[src/rtl/hsv_core_mem_sequencer.sv]
// hsv_core_mem_sequencer
//   Sequences decoded loads, stores and fences from the issue stage onto the single data bus
//   port and returns exactly one completion per operation to commit.
//   - Stores are posted; up to MAX_PENDING_WRITES write responses may be outstanding.
//   - Loads block until their read response, then are aligned and sign/zero-extended.
//   - Fences complete only once every outstanding write response has returned.
//
// Ports
//   clk_core, rst_core_n            clock, asynchronous active-low reset
//   in_*                            operation offered by the issue stage (valid/ready)
//   bus_req_*, bus_addr/we/wstrb/wdata   bus request channel (valid/ready)
//   bus_rsp_valid, bus_rsp_rdata    in-order bus responses, one per request
//   out_*                           completion to commit (valid/ready)
//
// Build option
//   HSV_MEM_MISALIGN_TRAP_EN  defined: misaligned half/word accesses complete with
//                             out_misaligned = 1 and no bus request. Undefined: offsets are
//                             forced aligned and out_misaligned is tied to 0.
module hsv_core_mem_sequencer #(
  parameter int unsigned MAX_PENDING_WRITES = 4
) (
  input  logic        clk_core,
  input  logic        rst_core_n,
  input  logic        in_valid,
  output logic        in_ready,
  input  logic        in_direction,
  input  logic [1:0]  in_size,
  input  logic        in_sign_extend,
  input  logic        in_fence,
  input  logic [31:0] in_address,
  input  logic [31:0] in_wdata,
  input  logic [4:0]  in_tag,
  output logic        bus_req_valid,
  input  logic        bus_req_ready,
  output logic [31:0] bus_addr,
  output logic        bus_we,
  output logic [3:0]  bus_wstrb,
  output logic [31:0] bus_wdata,
  input  logic        bus_rsp_valid,
  input  logic [31:0] bus_rsp_rdata,
  output logic        out_valid,
  input  logic        out_ready,
  output logic [31:0] out_data,
  output logic [4:0]  out_tag,
  output logic        out_misaligned
);

  typedef enum logic [2:0] {StIdle, StReq, StLoadWait, StDrain, StDone} state_e;

  state_e      state_q, state_d;
  logic [3:0]  cnt_q, cnt_d;
  logic        we_q, we_d;
  logic [1:0]  size_q, size_d;
  logic        sext_q, sext_d;
  logic [31:0] addr_q, addr_d;
  logic [31:0] wdata_q, wdata_d;
  logic [4:0]  tag_q, tag_d;
  logic [31:0] out_data_q, out_data_d;
  logic [4:0]  out_tag_q, out_tag_d;
  logic        out_mis_q, out_mis_d;

  logic        mis_trap;
  logic [1:0]  off;
  logic        full;
  logic        req_fire;
  logic        retire;
  logic [31:0] rsp_shift;
  logic [31:0] load_val;

`ifdef HSV_MEM_MISALIGN_TRAP_EN
  assign mis_trap = ~in_fence & (((in_size == 2'd1) & in_address[0]) |
                                 (in_size[1] & (in_address[1:0] != 2'b00)));
`else
  assign mis_trap = 1'b0;
`endif

  // Effective lane offset; misaligned halves/words are forced onto their natural boundary.
  always_comb begin
    off = 2'b00;
    if (size_q == 2'd0)      off = addr_q[1:0];
    else if (size_q == 2'd1) off = {addr_q[1], 1'b0};
  end

  assign full          = (cnt_q == 4'(MAX_PENDING_WRITES));
  assign bus_req_valid = (state_q == StReq) & ~(we_q & full);
  assign req_fire      = bus_req_valid & bus_req_ready;
  // Responses are in order, so while writes are outstanding the head response is a write's.
  assign retire        = bus_rsp_valid & (cnt_q != 4'd0);

  assign bus_addr = {addr_q[31:2], 2'b00};
  assign bus_we   = we_q;

  always_comb begin
    bus_wstrb = 4'b0000;
    bus_wdata = wdata_q;
    if (size_q == 2'd0) begin
      bus_wdata = {4{wdata_q[7:0]}};
      if (we_q) bus_wstrb = 4'b0001 << off;
    end else if (size_q == 2'd1) begin
      bus_wdata = {2{wdata_q[15:0]}};
      if (we_q) bus_wstrb = 4'b0011 << off;
    end else begin
      if (we_q) bus_wstrb = 4'b1111;
    end
  end

  assign rsp_shift = bus_rsp_rdata >> {off, 3'b000};

  always_comb begin
    if (size_q == 2'd0)      load_val = {{24{sext_q & rsp_shift[7]}}, rsp_shift[7:0]};
    else if (size_q == 2'd1) load_val = {{16{sext_q & rsp_shift[15]}}, rsp_shift[15:0]};
    else                     load_val = rsp_shift;
  end

  always_comb begin
    cnt_d = cnt_q;
    if ((req_fire & we_q) & ~retire)      cnt_d = cnt_q + 4'd1;
    else if (~(req_fire & we_q) & retire) cnt_d = cnt_q - 4'd1;
  end

  always_comb begin
    state_d    = state_q;
    we_d       = we_q;
    size_d     = size_q;
    sext_d     = sext_q;
    addr_d     = addr_q;
    wdata_d    = wdata_q;
    tag_d      = tag_q;
    out_data_d = out_data_q;
    out_tag_d  = out_tag_q;
    out_mis_d  = out_mis_q;
    unique case (state_q)
      StIdle: begin
        if (in_valid) begin
          we_d       = in_direction;
          size_d     = in_size;
          sext_d     = in_sign_extend;
          addr_d     = in_address;
          wdata_d    = in_wdata;
          tag_d      = in_tag;
          out_data_d = 32'd0;
          out_tag_d  = in_fence ? 5'd0 : in_tag;
          out_mis_d  = mis_trap;
          if (in_fence)      state_d = StDrain;
          else if (mis_trap) state_d = StDone;
          else               state_d = StReq;
        end
      end
      StReq: begin
        if (req_fire) state_d = we_q ? StDone : StLoadWait;
      end
      StLoadWait: begin
        // Only the response after all earlier writes have retired carries load data.
        if (bus_rsp_valid && cnt_q == 4'd0) begin
          out_data_d = load_val;
          state_d    = StDone;
        end
      end
      StDrain: begin
        if (cnt_q == 4'd0) state_d = StDone;
      end
      StDone: begin
        if (out_ready) state_d = StIdle;
      end
      default: state_d = StIdle;
    endcase
  end

  always_ff @(posedge clk_core or negedge rst_core_n) begin
    if (!rst_core_n) begin
      state_q    <= StIdle;
      cnt_q      <= 4'd0;
      we_q       <= 1'b0;
      size_q     <= 2'd0;
      sext_q     <= 1'b0;
      addr_q     <= 32'd0;
      wdata_q    <= 32'd0;
      tag_q      <= 5'd0;
      out_data_q <= 32'd0;
      out_tag_q  <= 5'd0;
      out_mis_q  <= 1'b0;
    end else begin
      state_q    <= state_d;
      cnt_q      <= cnt_d;
      we_q       <= we_d;
      size_q     <= size_d;
      sext_q     <= sext_d;
      addr_q     <= addr_d;
      wdata_q    <= wdata_d;
      tag_q      <= tag_d;
      out_data_q <= out_data_d;
      out_tag_q  <= out_tag_d;
      out_mis_q  <= out_mis_d;
    end
  end

  // Gated by reset so the issue stage sees no acceptance while reset is held.
  assign in_ready  = (state_q == StIdle) & rst_core_n;
  assign out_valid = (state_q == StDone);
  assign out_data  = out_data_q;
  assign out_tag   = out_tag_q;
`ifdef HSV_MEM_MISALIGN_TRAP_EN
  assign out_misaligned = out_mis_q;
`else
  assign out_misaligned = 1'b0;
`endif

  // tag_q is carried for completeness of the latched operation; out_tag_q is what is returned.
  logic unused_tag;
  assign unused_tag = ^tag_q;

endmodule

[config.mk]
export PLATFORM = asap7
export DESIGN_NAME = hsv_core_mem_sequencer
export DESIGN_NICKNAME = d
export VERILOG_FILES = /design/src/rtl/hsv_core_mem_sequencer.sv
export SDC_FILE = /design/constraint.sdc
export NUM_CORES = 1
export LEC_CHECK = 0
export ABC_AREA = 0
export BUFFER_PORTS_ARGS = -buffer_cell BUFx2_ASAP7_75t_R
export CAP_MARGIN = 20
export CORE_ASPECT_RATIO = 2
export CORE_MARGIN = 1.2
export CORE_UTILIZATION = 23
export CORNER = WC
export CTS_CLUSTER_SIZE = 16
export DETAILED_ROUTE_END_ITERATION = 10
export PLACE_DENSITY = 0.52
export SKIP_CTS_REPAIR_TIMING = 1
export SLEW_MARGIN = 20
export SYNTH_ARGS = -nofsm -noshare
export SYNTH_HDL_FRONTEND = slang
export SYNTH_SLANG_ARGS = --single-unit
[constraint.sdc]
# times in ps, capacitances in fF
create_clock -name clk_core -period 650 [get_ports clk_core]
set_clock_uncertainty 5 [all_clocks]
set_input_delay 65 -clock clk_core [delete_from_list [all_inputs] [get_ports clk_core]]
set_output_delay 65 -clock clk_core [all_outputs]
set_load 2 [all_outputs]
## Word level (Yosys, flattened, before mapping)

Cells that the tools add are included.

- Flip-flop bits (word level): 112
- Logic and storage cells: 73

- $add $sub $neg: 2
- Equal/unequal tests: 11
- Shift operators: 3
- Multiplexer cells: 25
- Bitwise operators: 13
- Reductions and logical operators: 10

Operators with widths:

| kind | count |
|---|---|
| two-way mux 32 bit | 6 |
| one-hot mux 32 bit (2 select lines) | 1 |
| right shift 32 x 5 -> 32 bit | 1 |
| two-way mux 4 bit | 7 |
| two-way mux 3 bit | 6 |
| one-hot mux 3 bit (5 select lines) | 1 |
| bitwise AND 1 bit | 10 |
| != test 2 bit, second input constant | 4 |
| == test 3 x 2 -> 1 bit, second input constant | 2 |
| two-way mux 2 bit | 3 |
| two-way mux 5 bit | 1 |
| AND reduction 5 bit | 1 |
| adder 4 x 1 -> 4 bit, second input constant | 1 |
| == test 4 x 3 -> 1 bit, second input constant | 1 |
| logical NOT 4 bit | 1 |
| nonzero test 2 bit | 2 |
| nonzero test 4 bit | 1 |
| left shift 1 x 2 -> 4 bit, first input constant | 1 |
| left shift 2 x 2 -> 4 bit, first input constant | 1 |
| subtractor 4 x 1 -> 4 bit, second input constant | 1 |
| == test 3 x 1 -> 1 bit, second input constant | 1 |
| == test 3 bit, second input constant | 1 |
| logical NOT 3 bit | 1 |
| NOT 1 bit | 3 |
| 6 further kinds | 6 |

## Longest topological paths before layout

Gate-level depths: netlist (run 1).

- Word-level depth: 10
- Depth in mapped cells: 9

## Worst setup path before layout (run 1)

OpenSTA, ideal clock, no wires.

- Path kind: register -> register
- Start: reg cnt_q[0]
- End: reg cnt_q[2]
- Setup time: 34.2 ps
- Data arrival time: 444.9 ps
- Path slack: 165.9 ps
- Stages on the path, launching flop included: 9
- Path buffers: 1
- Clock period less this slack: 484.1 ps
- Cell sequence: DFFASRHQNx1 AND4x2 NOR2x1 OR3x1 BUFx3 FAx1 NAND2x1 OA21x2 XNOR2x2

- Cells in the longest elaborated chain, start to end: 9
- Elaborated cells on any way between the ends: 17
- Classes of those cells: add/sub: 2; eq/ne: 1; mux: 2; bitwise: 10; reduce/logical: 2

RTL lines:

| item | RTL line | text |
|---|---|---|
| start: declaration | 51 | `logic [3:0] cnt_q, cnt_d;` |
| start signal: assignment | 184 | `cnt_q <= cnt_d;` |
| == test 4 x 3 -> 1 bit | 84 | `assign full = (cnt_q == 4'(MAX_PENDING_WRITES));` |
| bitwise AND 1 bit | 85 | `assign bus_req_valid = (state_q == StReq) & ~(we_q & full);` |
| NOT 1 bit | 85 |  |
| bitwise AND 1 bit | 85 |  |
| bitwise AND 1 bit | 86 | `assign req_fire = bus_req_valid & bus_req_ready;` |
| bitwise AND 1 bit | 117, 118 |  |
| NOT 1 bit | 118 | `else if (~(req_fire & we_q) & retire) cnt_d = cnt_q - 4'd1;` |
| bitwise AND 1 bit | 118 |  |
| nonzero test 2 bit (no line) | - |  |

Parallel ways exist; a longest one is shown, timed or not. The select of a mux whose other input is x is not followed.
A chain may end at the register's enable or synchronous reset.

## Final worst setup path (run 1)

- Start: reg size_q[1]
- End: out bus_wdata[16]

- Cells in the longest elaborated chain, start to end: 3
- Elaborated cells on any way between the ends: 4
- Classes of those cells: eq/ne: 1; mux: 2; reduce/logical: 1

RTL lines:

| item | RTL line | text |
|---|---|---|
| start: declaration | 53 | `logic [1:0] size_q, size_d;` |
| start signal: assignment | 186 | `size_q <= size_d;` |
| == test 2 x 1 -> 1 bit | 99 | `end else if (size_q == 2'd1) begin` |
| two-way mux 32 bit | 99 |  |
| two-way mux 32 bit * | 96 | `if (size_q == 2'd0) begin` |
| end: declaration | 38 | `output logic [31:0] bus_wdata,` |

Every way passes the cells marked *; elsewhere a longest branch is shown, timed or not.

==> impl_results.md, run 1 <==
- Final-stage net count: ~1100
- Power density over the cells: 7319 mW/mm2
- Slew of the pin with the lowest slew margin: between 200 and 250 ps
- Netlist cell types: 37
- Port Buffers: between 200 and 250
- Reg power frac: a little under a third
- Dpl cell area: between 100 and 150 um2
- Relative slew slack: 31.37%
- Detail Route Antenna Nets: 0
- F_max: 1619 MHz
- Bufs on Longest Clock Path: 2
- Most common cell after layout, fill and taps aside: BUFx2
- Initial DRC count: 83
- # fillers: approximately 2000
- Later-pin clock latency in the skew report: 84 ps
- Setup TNS: 0 ps
- Vias in the first global route: between 6000 and 7000
- Combinational fraction of design power: a little under three fifths
- DRC Markers: 0
- Share of cells above drive strength 1: roughly 36%
- Int Power: roughly 500 uW
- Pre-Repair DR Iteration Count: 2
- Most frequent cells in the layout: BUFx2, AO21x1, DFFASRHQNx1, TIEHIx1, INVx1
- Antenna diodes: 0
- Design area: 119.8 um2
- #FFs+latches synth: 112
- WL final: roughly 2.8 mm
- Clock share of power: between 10% and 20%
- Final-report max-slew violation count: 0
- Largest net degree at the start of global routing: 66
- Lkg Pwr: around 1.1 uW
- Final worst-path cycle share: a little over nine tenths
- Register area: between 40 and 50 um2
- Die Area: ~520 um2
- Rows: 105
- Max_cap viols: 0
- Critical path type: reg2out
- Crit start category: register
- Sw power: 370.8 uW
- Post-Syn Area per Cell: about 0.13 um2
- Die Height: between 30 and 40 um
- Initial core utilization: roughly a quarter
- WP data arrival: approximately 550 ps
- Die width: 16.76 um
- Worst EP required: ~580 ps
- CTS Buf Count: 9
- RSZ-0062 raised after global routing: no
- Crit-path max FO: 23
- Tot GR Track Use: under 10%
- Peak supply drop: between 1 and 1.5 mV
- RePlAce Congestion: 0.5470
- Setup Viol. Count Final: 0
- Synth warn: 1
- Sequential area share after synthesis: between 40% and 50%
- IO Pins: 222
- CTS Sinks: 112
- WL/cell: around 2.3 um
- Vias: ~7500
- Root Driver: BUFx8
- Htree depth: 3
- Multi-input gate area: about 40 um2
- Vias per cell: just over 6
- Total grt overflow: 0
- CTS tree: done
- Status: finished clean
- Final hold vios: 0
- Switching part of the total: a little over two fifths
- DP Wirelength: 2.180 mm
- Minimum clock period: 617.7 ps
- Core area: 405.7 um2
- Area growth syn-to-layout: 26.23%
- First-pass GRT wire length: 4.087 mm
- Crit end category: output port
- FF-to-FF setup slack: 114 ps
- Synth Instances: around 720
- Clk pin slew, worst setup/hold paths: ~36 ps
- Hold Path Class: in2reg
- Post-Syn Area: 94.87 um2
state kept, by name, summed over array words and instances (netlist names):
| signal | flops |
|---|---|
| out_data | 32 |
| cnt_q | 4 |
| size_q | 2 |
| bus_we | 1 |
| wdata_q | 32 |
| sext_q | 1 |
| state_q | 3 |
| out_tag | 5 |
| addr_q | 32 |
logic make-up after synthesis:
family	Yosys count	synth area share, %
AOI/OAI and AO/OA	226	24.96
other	2	0.09221
xor gates and xnor gates	3	0.5071
buffers and inverters	201	12.86
DFF	112	44.75
and+or+nand+nor	171	16.61
adders and majority gates	1	0.2152
per-layer routing:
metal / wire length [um] / track usage, % / vias to the layer above / share of wire [%]
M7: 0 / 0 / - / 0
M6: 0 / 0 / 0 / 0
M5: 161 / 2.995 / 0 / 5.7
M4: 314 / 3.194 / 81 / 11
M3: 1292 / 12.43 / 458 / 46
M2: 1065 / 13.23 / 4167 / 38
M1: - / - / 2769 / -
metrics by stage:
step	cells	total power, uW	utilization, %	hold WS [ps]	setup WS [ps]
after floorplan	829	674.2	-	31.75	165.9
after global placement	1173	778.9	28.45	70.13	123.7
after detailed placement	1173	778.5	28.45	70.16	116.8
after CTS	1189	884.4	29.12	-29.28	27.47
after global routing	1208	917.2	29.52	8.763	1.155
final	1208	876.6	29.52	16.92	32.32
critical path, cell delays in order, from the launching register on:
cell and delay [ps]:
DFFASRHQNx1 164, INVx3 87, BUFx2 109, NAND2x1 29
OA21x2 34, BUFx2 34
cell usage after synthesis:
cell type / instances / area [um2]
BUFx12f: 1 / 0.2624
OA33x2: 1 / 0.1458
INVx3: 2 / 0.1458
BUFx2: 87 / 6.342
INVx1: 99 / 4.330
OAI21x1: 3 / 0.3499
INVx2: 2 / 0.1166
AO21x1: 147 / 12.86
NAND2x1: 32 / 2.799
OA31x2: 16 / 3.499
OR2x2: 15 / 1.312
AND3x1: 75 / 6.561
DFFASRHQNx1: 112 / 42.46
TIELOx1: 1 / 0.04374
OR3x1: 4 / 0.3499
OAI22x1: 2 / 0.2916
AND4x2: 1 / 0.1166
NOR3x2: 1 / 0.2916
AND4x1: 5 / 0.5103
BUFx4: 1 / 0.1021
FAx1: 1 / 0.2041
BUFx3: 7 / 0.6124
AOI211x1: 2 / 0.3499
OR4x1: 4 / 0.4082
AOI21x1: 2 / 0.2333
TIEHIx1: 1 / 0.04374
AO221x1: 3 / 0.4374
NOR2x1: 24 / 2.100
AND5x2: 1 / 0.2916
BUFx6f: 2 / 0.2916
AO32x1: 7 / 0.8165
AND2x2: 5 / 0.4374
OA21x2: 30 / 3.062
OA211x2: 12 / 1.400
NAND2x2: 4 / 0.5832
AO31x2: 1 / 0.2333
XNOR2x2: 3 / 0.4811
path summary, 6_finish.rpt:
kind / from / endpoint / cells past startpoint
hold reg to reg: out_data[7]$_DFFE_PN0P_ / out_data[7]$_DFFE_PN0P_ / 2
setup / recovery: size_q[1]$_DFFE_PN0P_ / bus_wdata[16] / 5
setup reg to reg: size_q[1]$_DFFE_PN0P_ / out_data[29]$_DFFE_PN0P_ / 4
max in group asynchronous: rst_core_n / addr_q[16]$_DFFE_PN0P_ / 4
hold / removal: in_address[5] / addr_q[5]$_DFFE_PN0P_ / 3
min in group asynchronous: rst_core_n / addr_q[7]$_DFFE_PN0P_ / 3
area by class of cell:
cell class,instances,share of cell area [%]
Clock buffer,10,1.376
Clock inverter,6,0.8766
Inverter,103,3.835
Multi-Input combinational cell,401,33.50
Sequential cell,112,35.45
Tap cell,210,5.113
Tie cell,115,4.200
Timing Repair Buffer,251,15.64
power by group through the flow:
| stage | sequential (uW) | combinational (uW) | clock (uW) |
|---|---|---|---|
| floorplan | 269 | 405 | 0 |
| global placement | 281 | 498 | 0 |
| detailed placement | 281 | 498 | 0 |
| CTS | 278 | 500 | 107 |
| global route | 282 | 525 | 111 |
| finish | 277 | 496 | 104 |
Power figures use the tool's default switching activity.
==> run 2, diff against run 1 <==
==> constraint.sdc (replaced) <==
# times in ps, capacitances in fF
create_clock -name clk_core -period 620 [get_ports clk_core]
set_clock_uncertainty 5 [all_clocks]
set_input_delay 62 -clock clk_core [delete_from_list [all_inputs] [get_ports clk_core]]
set_output_delay 62 -clock clk_core [all_outputs]
set_load 2 [all_outputs]
==> impl_results.md, run 2 (synthesized netlist as in run 1, its figures left out) <==
- Die Height: 31.12 um (unchanged)
- Power density over the cells: 7662 mW/mm2 (was 7319 mW/mm2)
- Crit-path max FO: 29 (was 23)
- Vias in the first global route: 6925 (was 6882)
- CTS Buf Count: 9 (unchanged)
- Slew of the pin with the lowest slew margin: 194.4 ps (was 219.6 ps)
- FF-to-FF setup slack: 94 ps (was 114 ps)
- Final worst-path cycle share: approximately 95%
- CTS tree: done (unchanged)
- WL/cell: 2.361 um (was 2.346 um)
- Hold path start: in_address[23] (was in_address[5])
- Die Area: 521.6 um2 (unchanged)
- Port Buffers: 218 (unchanged)
- Initial DRC count: 154 (was 83)
- Share of cells above drive strength 1: 36.24% (was 36.17%)
- Relative slew slack: 39.26% (was 31.37%)
- Wl on M2: 1.053 mm (was 1.065 mm)
- Worst EP required: 553 ps (was 580 ps)
- Final-stage net count: 1108 (was 1106)
- Most frequent cells in the layout: BUFx2, AO21x1, DFFASRHQNx1, TIEHIx1, INVx1 (unchanged)
- DP Wirelength: 2.158 mm (was 2.180 mm)
- Later-pin clock latency in the skew report: 83 ps (was 84 ps)
- Hold Path Cell Cnt: 3 (unchanged)
- IO Pins: 222 (unchanged)
- DRC Markers: 0 (unchanged)
- Final hold vios: 0 (unchanged)
- WP data arrival: 520 ps (was 548 ps)
- # fillers: 2021 (was 1969)
- WL final: 2.854 mm (was 2.834 mm)
- Htree depth: 3 (unchanged)
- Detail Route Antenna Nets: 0 (unchanged)
- Vias per cell: 6.141 (was 6.188)
- CTS Sinks: 112 (unchanged)
- Setup Viol. Count Final: 0 (unchanged)
- Design area: 119.9 um2 (was 119.8 um2)
- Reg2reg end: cnt_q[2]$_DFFE_PN0P_ (was out_data[29]$_DFFE_PN0P_)
- Status: finished clean (unchanged)
- Most common cell after layout, fill and taps aside: BUFx2 (unchanged)
- Crit start category: register (unchanged)
- Initial core utilization: 23.39% (unchanged)
- Worst hold endpoint: addr_q[23]$_DFFE_PN0P_ (was addr_q[5]$_DFFE_PN0P_)
- Vias: 7425 (was 7475)
- Max_cap viols: 0 (unchanged)
- Crit end category: output port (unchanged)
- F_max: around 1700 MHz
- Rows: 105 (unchanged)
- Final-report max-slew violation count: 0 (unchanged)
- Dpl cell area: 115.5 um2 (was 115.4 um2)
- Core area: 405.7 um2 (unchanged)
- Total grt overflow: 0 (unchanged)
- Pre-Repair DR Iteration Count: 4 (was 2)
- Tot GR Track Use: 6.560% (was 6.466%)
- RePlAce Congestion: 0.5291 (was 0.5470)
- Hold Path Class: in2reg (unchanged)
- Lkg Pwr: 1.138 uW (was 1.135 uW)
- Clk pin slew, worst setup/hold paths: 33 ps (was 36 ps)
- Peak supply drop: 1.905 mV (was 1.367 mV)
- Area growth syn-to-layout: 26.34% (was 26.23%)
- Setup TNS: 0 ps (unchanged)
- Minimum clock period: ~600 ps
- Largest net degree at the start of global routing: 54 (was 66)
- WL M4: 334 um (was 314 um)
- Critical path type: reg2out (unchanged)
- RSZ-0062 raised after global routing: no (unchanged)
- Die width: 16.76 um (unchanged)
- First-pass GRT wire length: 4.168 mm (was 4.087 mm)
- Root Driver: BUFx8 (unchanged)
- Antenna diodes: 0 (unchanged)
- Worst reg2reg startpoint: state_q[2]$_DFFE_PN0P_ (was size_q[1]$_DFFE_PN0P_)
- R2R depth: 7 (was 4)
- M3 routed WL: 1.320 mm (was 1.292 mm)
- Bufs on Longest Clock Path: 2 (unchanged)
## run 2: metal layers
| layer | up-vias | track usage, % | share of wire, % |
|---|---|---|---|
| M2 | 4103 | 13.18 | 37 |
| M1 | 2772 | - | - |
| M7 | - | 0 | 0 |
| M4 | 89 | 3.628 | 12 |
| M6 | 0 | 0 | 0 |
| M5 | 0 | 2.743 | 5.2 |
| M3 | 461 | 12.73 | 46 |
## run 2: worst max-delay path by stage
stage	startpoint	endpoint	slack, ps	cells past startpoint
2_1_floorplan	cnt_q[0]$_DFFE_PN0P_	cnt_q[2]$_DFFE_PN0P_	136	8
5_1_grt	state_q[2]$_DFFE_PN0P_	in_ready	5	4
6_report	state_q[2]$_DFFE_PN0P_	in_ready	33	4
3_5_place_dp	state_q[2]$_DFFE_PN0P_	cnt_q[2]$_DFFE_PN0P_	102	7
4_1_cts	state_q[2]$_DFFE_PN0P_	in_ready	25	4
3_3_place_gp	state_q[2]$_DFFE_PN0P_	cnt_q[2]$_DFFE_PN0P_	104	7
## run 2: final cells by class
class | count | area, um2 | share of cell area, %
Sequential cell | 112 | 42.46 | 35.42
Timing Repair Buffer | 253 | 18.91 | 15.78
Clock buffer | 9 | 1.575 | 1.314
Multi-Input combinational cell | 401 | 40.12 | 33.48
Clock inverter | 6 | 1.050 | 0.8758
Tap cell | 210 | 6.124 | 5.109
Tie cell | 115 | 5.030 | 4.197
Inverter | 103 | 4.593 | 3.832
## run 2: per-stage QoR
step                      hold slack, ps  power (uW)  instances  worst slack, ps  utilization, %
after floorplan                    28.75       706.8        829            135.9               -
final                              16.08       918.3       1209            33.48           29.55
after CTS                         -23.96       927.1       1188            24.80           29.12
after global placement             78.42       815.9       1173            104.4           28.47
after detailed placement           78.71       817.6       1173            102.4           28.47
after global routing               9.741       962.4       1209            5.234           29.55
## run 2: where the power goes
group / total [uW] / internal (uW) / switching, uW
clock network: 107 / 44.1 / 63.1
logic: 522 / 240 / 281
registers: 289 / 244 / 44.7
## run 2: critical path, cell delays in order, from the launching register on
cell and delay [ps]:
DFFASRHQNx1 144, AND3x1 83, BUFx2 112, AND2x2 60, BUFx2 33
==> run 3, diff against run 2 <==
--- a/config.mk
+++ b/config.mk
@@ -14,7 +14,7 @@
 export CORNER = WC
 export CTS_CLUSTER_SIZE = 16
 export DETAILED_ROUTE_END_ITERATION = 10
-export PLACE_DENSITY = 0.52
+export PLACE_DENSITY = 0.46
 export SKIP_CTS_REPAIR_TIMING = 1
 export SLEW_MARGIN = 20
 export SYNTH_ARGS = -nofsm -noshare
==> constraint.sdc (replaced) <==
# times in ps, capacitances in fF
create_clock -name clk_core -period 750 [get_ports clk_core]
set_clock_uncertainty 5 [all_clocks]
set_input_delay 75 -clock clk_core [delete_from_list [all_inputs] [get_ports clk_core]]
set_output_delay 75 -clock clk_core [all_outputs]
set_load 2 [all_outputs]
==> impl_results.md, run 3 (synthesized netlist as in run 1, its figures left out) <==
- Status: finished clean (unchanged)
- Largest net degree at the start of global routing: 58 (was 54)
- FF-to-FF setup slack: 158 ps (was 94 ps)
- Crit start category: register (unchanged)
- RePlAce Congestion: 0.5532 (was 0.5291)
- Share of cells above drive strength 1: 34.87% (was 36.24%)
- First-pass GRT wire length: 4.159 mm (was 4.168 mm)
- Core utilization of the finished layout: 29.14% (was 29.55%)
- Slew of the pin with the lowest slew margin: 200.4 ps (was 194.4 ps)
- Most frequent cells in the layout: BUFx2, AO21x1, DFFASRHQNx1, TIEHIx1, INVx1 (unchanged)
- CTS tree: done (unchanged)
- Pre-Repair DR Iteration Count: 4 (unchanged)
- Htree depth: 3 (unchanged)
- CP max stage delay: 143 ps (was 144 ps)
- Detail Route Antenna Nets: 0 (unchanged)
- Non-filler cells in the finished layout: 1188 (was 1209)
- Crit-path cells: AND3x1 > BUFx2 > AND2x2 > BUFx2 (unchanged)
- Final-report max-slew violation count: 0 (unchanged)
- WP buf/inv: 2 (unchanged)
- Die Height: 31.12 um (unchanged)
- Critical path type: reg2out (unchanged)
- Vias: 7245 (was 7425)
- Hold path start: in_wdata[17] (was in_address[23])
- DRC Markers: 0 (unchanged)
- Final hold vios: 0 (unchanged)
- CTS Buf Count: 9 (unchanged)
- WL M4: 329 um (was 334 um)
- Total grt overflow: 0 (unchanged)
- Final-stage net count: 1086 (was 1108)
- R2R depth: 4 (was 7)
- Hold Path Class: in2reg (unchanged)
- Placed cell count: 1169 (was 1173)
- Setup Viol. Count Final: 0 (unchanged)
- Rows: 105 (unchanged)
- Minimum clock period: approximately 670 ps
- Setup TNS: 0 ps (unchanged)
- Core area: 405.7 um2 (unchanged)
- Area growth syn-to-layout: 24.59% (was 26.34%)
- Root Driver: BUFx8 (unchanged)
- M3 routed WL: 1.325 mm (was 1.320 mm)
- Port Buffers: 218 (unchanged)
- IO Pins: 222 (unchanged)
- Power density over the cells: 6449 mW/mm2 (was 7662 mW/mm2)
- RSZ-0062 raised after global routing: no (unchanged)
- Most used cell, CP: BUFx2 (unchanged)
- Die width: 16.76 um (unchanged)
- DP Wirelength: 2.151 mm (was 2.158 mm)
- Worst reg2reg startpoint: size_q[1]$_DFFE_PN0P_ (was state_q[2]$_DFFE_PN0P_)
- Reg2reg end: out_data[29]$_DFFE_PN0P_ (was cnt_q[2]$_DFFE_PN0P_)
- Crit path max-delay family: simple AND/OR/NAND/NOR gates (was buffers and inverters)
- Vias in the first global route: 6718 (was 6925)
- Most common cell after layout, fill and taps aside: BUFx2 (unchanged)
- Final worst-path cycle share: between 80% and 90%
- Place WS: 154.0 ps (was 102.4 ps)
- Relative slew slack: 37.38% (was 39.26%)
- Clk pin slew, worst setup/hold paths: 33 ps (about the same)
- Lkg Pwr: 1.124 uW (was 1.138 uW)
- CTS Sinks: 112 (unchanged)
- Die Area: 521.6 um2 (unchanged)
- WL final: 2.857 mm (was 2.854 mm)
- Antenna diodes: 0 (unchanged)
- WP data arrival: 593 ps (was 520 ps)
- Worst Setup Slack, final: 76.99 ps (was 33.48 ps)
- # fillers: 2008 (was 2021)
- CP max-delay cell: DFFASRHQNx1 (unchanged)
- Hold Path Cell Cnt: 2 (was 3)
- WL/cell: 2.405 um (was 2.361 um)
- Worst hold endpoint: wdata_q[17]$_DFFE_PN0P_ (was addr_q[23]$_DFFE_PN0P_)
- Worst EP required: 670 ps (was 553 ps)
- Levels on crit path: 4 (unchanged)
- Initial core utilization: 23.39% (unchanged)
- Crit end category: output port (unchanged)
- Initial DRC count: 156 (was 154)
- Tot GR Track Use: 6.573% (was 6.560%)
- Bufs on Longest Clock Path: 2 (unchanged)
- F_max: 1486 MHz
- Later-pin clock latency in the skew report: 86 ps (was 83 ps)
- Max_cap viols: 0 (unchanged)
- Crit-path max FO: 32 (was 29)
- Wl on M2: 1.080 mm (was 1.053 mm)
- Vias per cell: 6.098 (was 6.141)
- Peak supply drop: 1.265 mV (was 1.905 mV)
==> run 3: changes by cell type in the layout (fill, tap and decap cells not counted), sizes merged <==
cell and change:
BUF -20, CKINVDC -1
==> run 3: per-stage QoR <==
step,area (um2),hold WS (ps),power (uW)
2_1_floorplan,99.81,41.75,584.4
3_3_place_gp,115.1,91.47,674.8
3_5_place_dp,115.1,90.53,673.9
4_1_cts,117.7,-12.73,770.6
5_1_grt,118.2,3.545,801.0
6_report,118.2,10.14,762.3
==> run 3: metal layers <==
layer | part of all wire [%] | vias up | track usage, %
M4 | 12 | 89 | 3.546
M6 | 0 | 0 | 0
M5 | 4.3 | 2 | 2.530
M7 | 0 | - | 0
M1 | - | 2729 | -
M2 | 38 | 4025 | 13.71
M3 | 46 | 400 | 12.59
==> run 3: worst register-to-register path: stages (launching register included) <==
cell,delay (ps)
DFFASRHQNx1,167
INVx3,122
AO221x1,89
NOR3x2,91
OA31x2,90
==> run 3: worst max-delay path by stage <==
stage | start | to | slack [ps]
floorplan | cnt_q[0]$_DFFE_PN0P_ | cnt_q[2]$_DFFE_PN0P_ | 266
global placement | size_q[1]$_DFFE_PN0P_ | out_data[29]$_DFFE_PN0P_ | 162
detailed placement | size_q[1]$_DFFE_PN0P_ | out_data[29]$_DFFE_PN0P_ | 154
CTS | state_q[2]$_DFFE_PN0P_ | in_ready | 63
global route | state_q[2]$_DFFE_PN0P_ | in_ready | 37
finish | state_q[2]$_DFFE_PN0P_ | in_ready | 77
==> run 3: power by group <==
part | internal (uW) | leakage, uW | switching, uW | total, uW
Combinational | 198 | 0.838 | 229 | 428
Clock | 42.8 | 0.0444 | 50.8 | 93.7
Sequential | 202 | 0.241 | 38.4 | 240
==> run 3: area by class of cell <==
| cell class | instances | area, um2 | area share (%) |
|---|---|---|---|
| clock buffer | 11 | 1.954 | 1.653 |
| inverter | 103 | 4.593 | 3.886 |
| tie | 115 | 5.030 | 4.256 |
| tap | 210 | 6.124 | 5.181 |
| sequential | 112 | 42.46 | 35.92 |
| timing repair buffer | 231 | 17.26 | 14.60 |
| clock inverter | 5 | 0.6561 | 0.5551 |
| multi-input combinational | 401 | 40.12 | 33.95 |
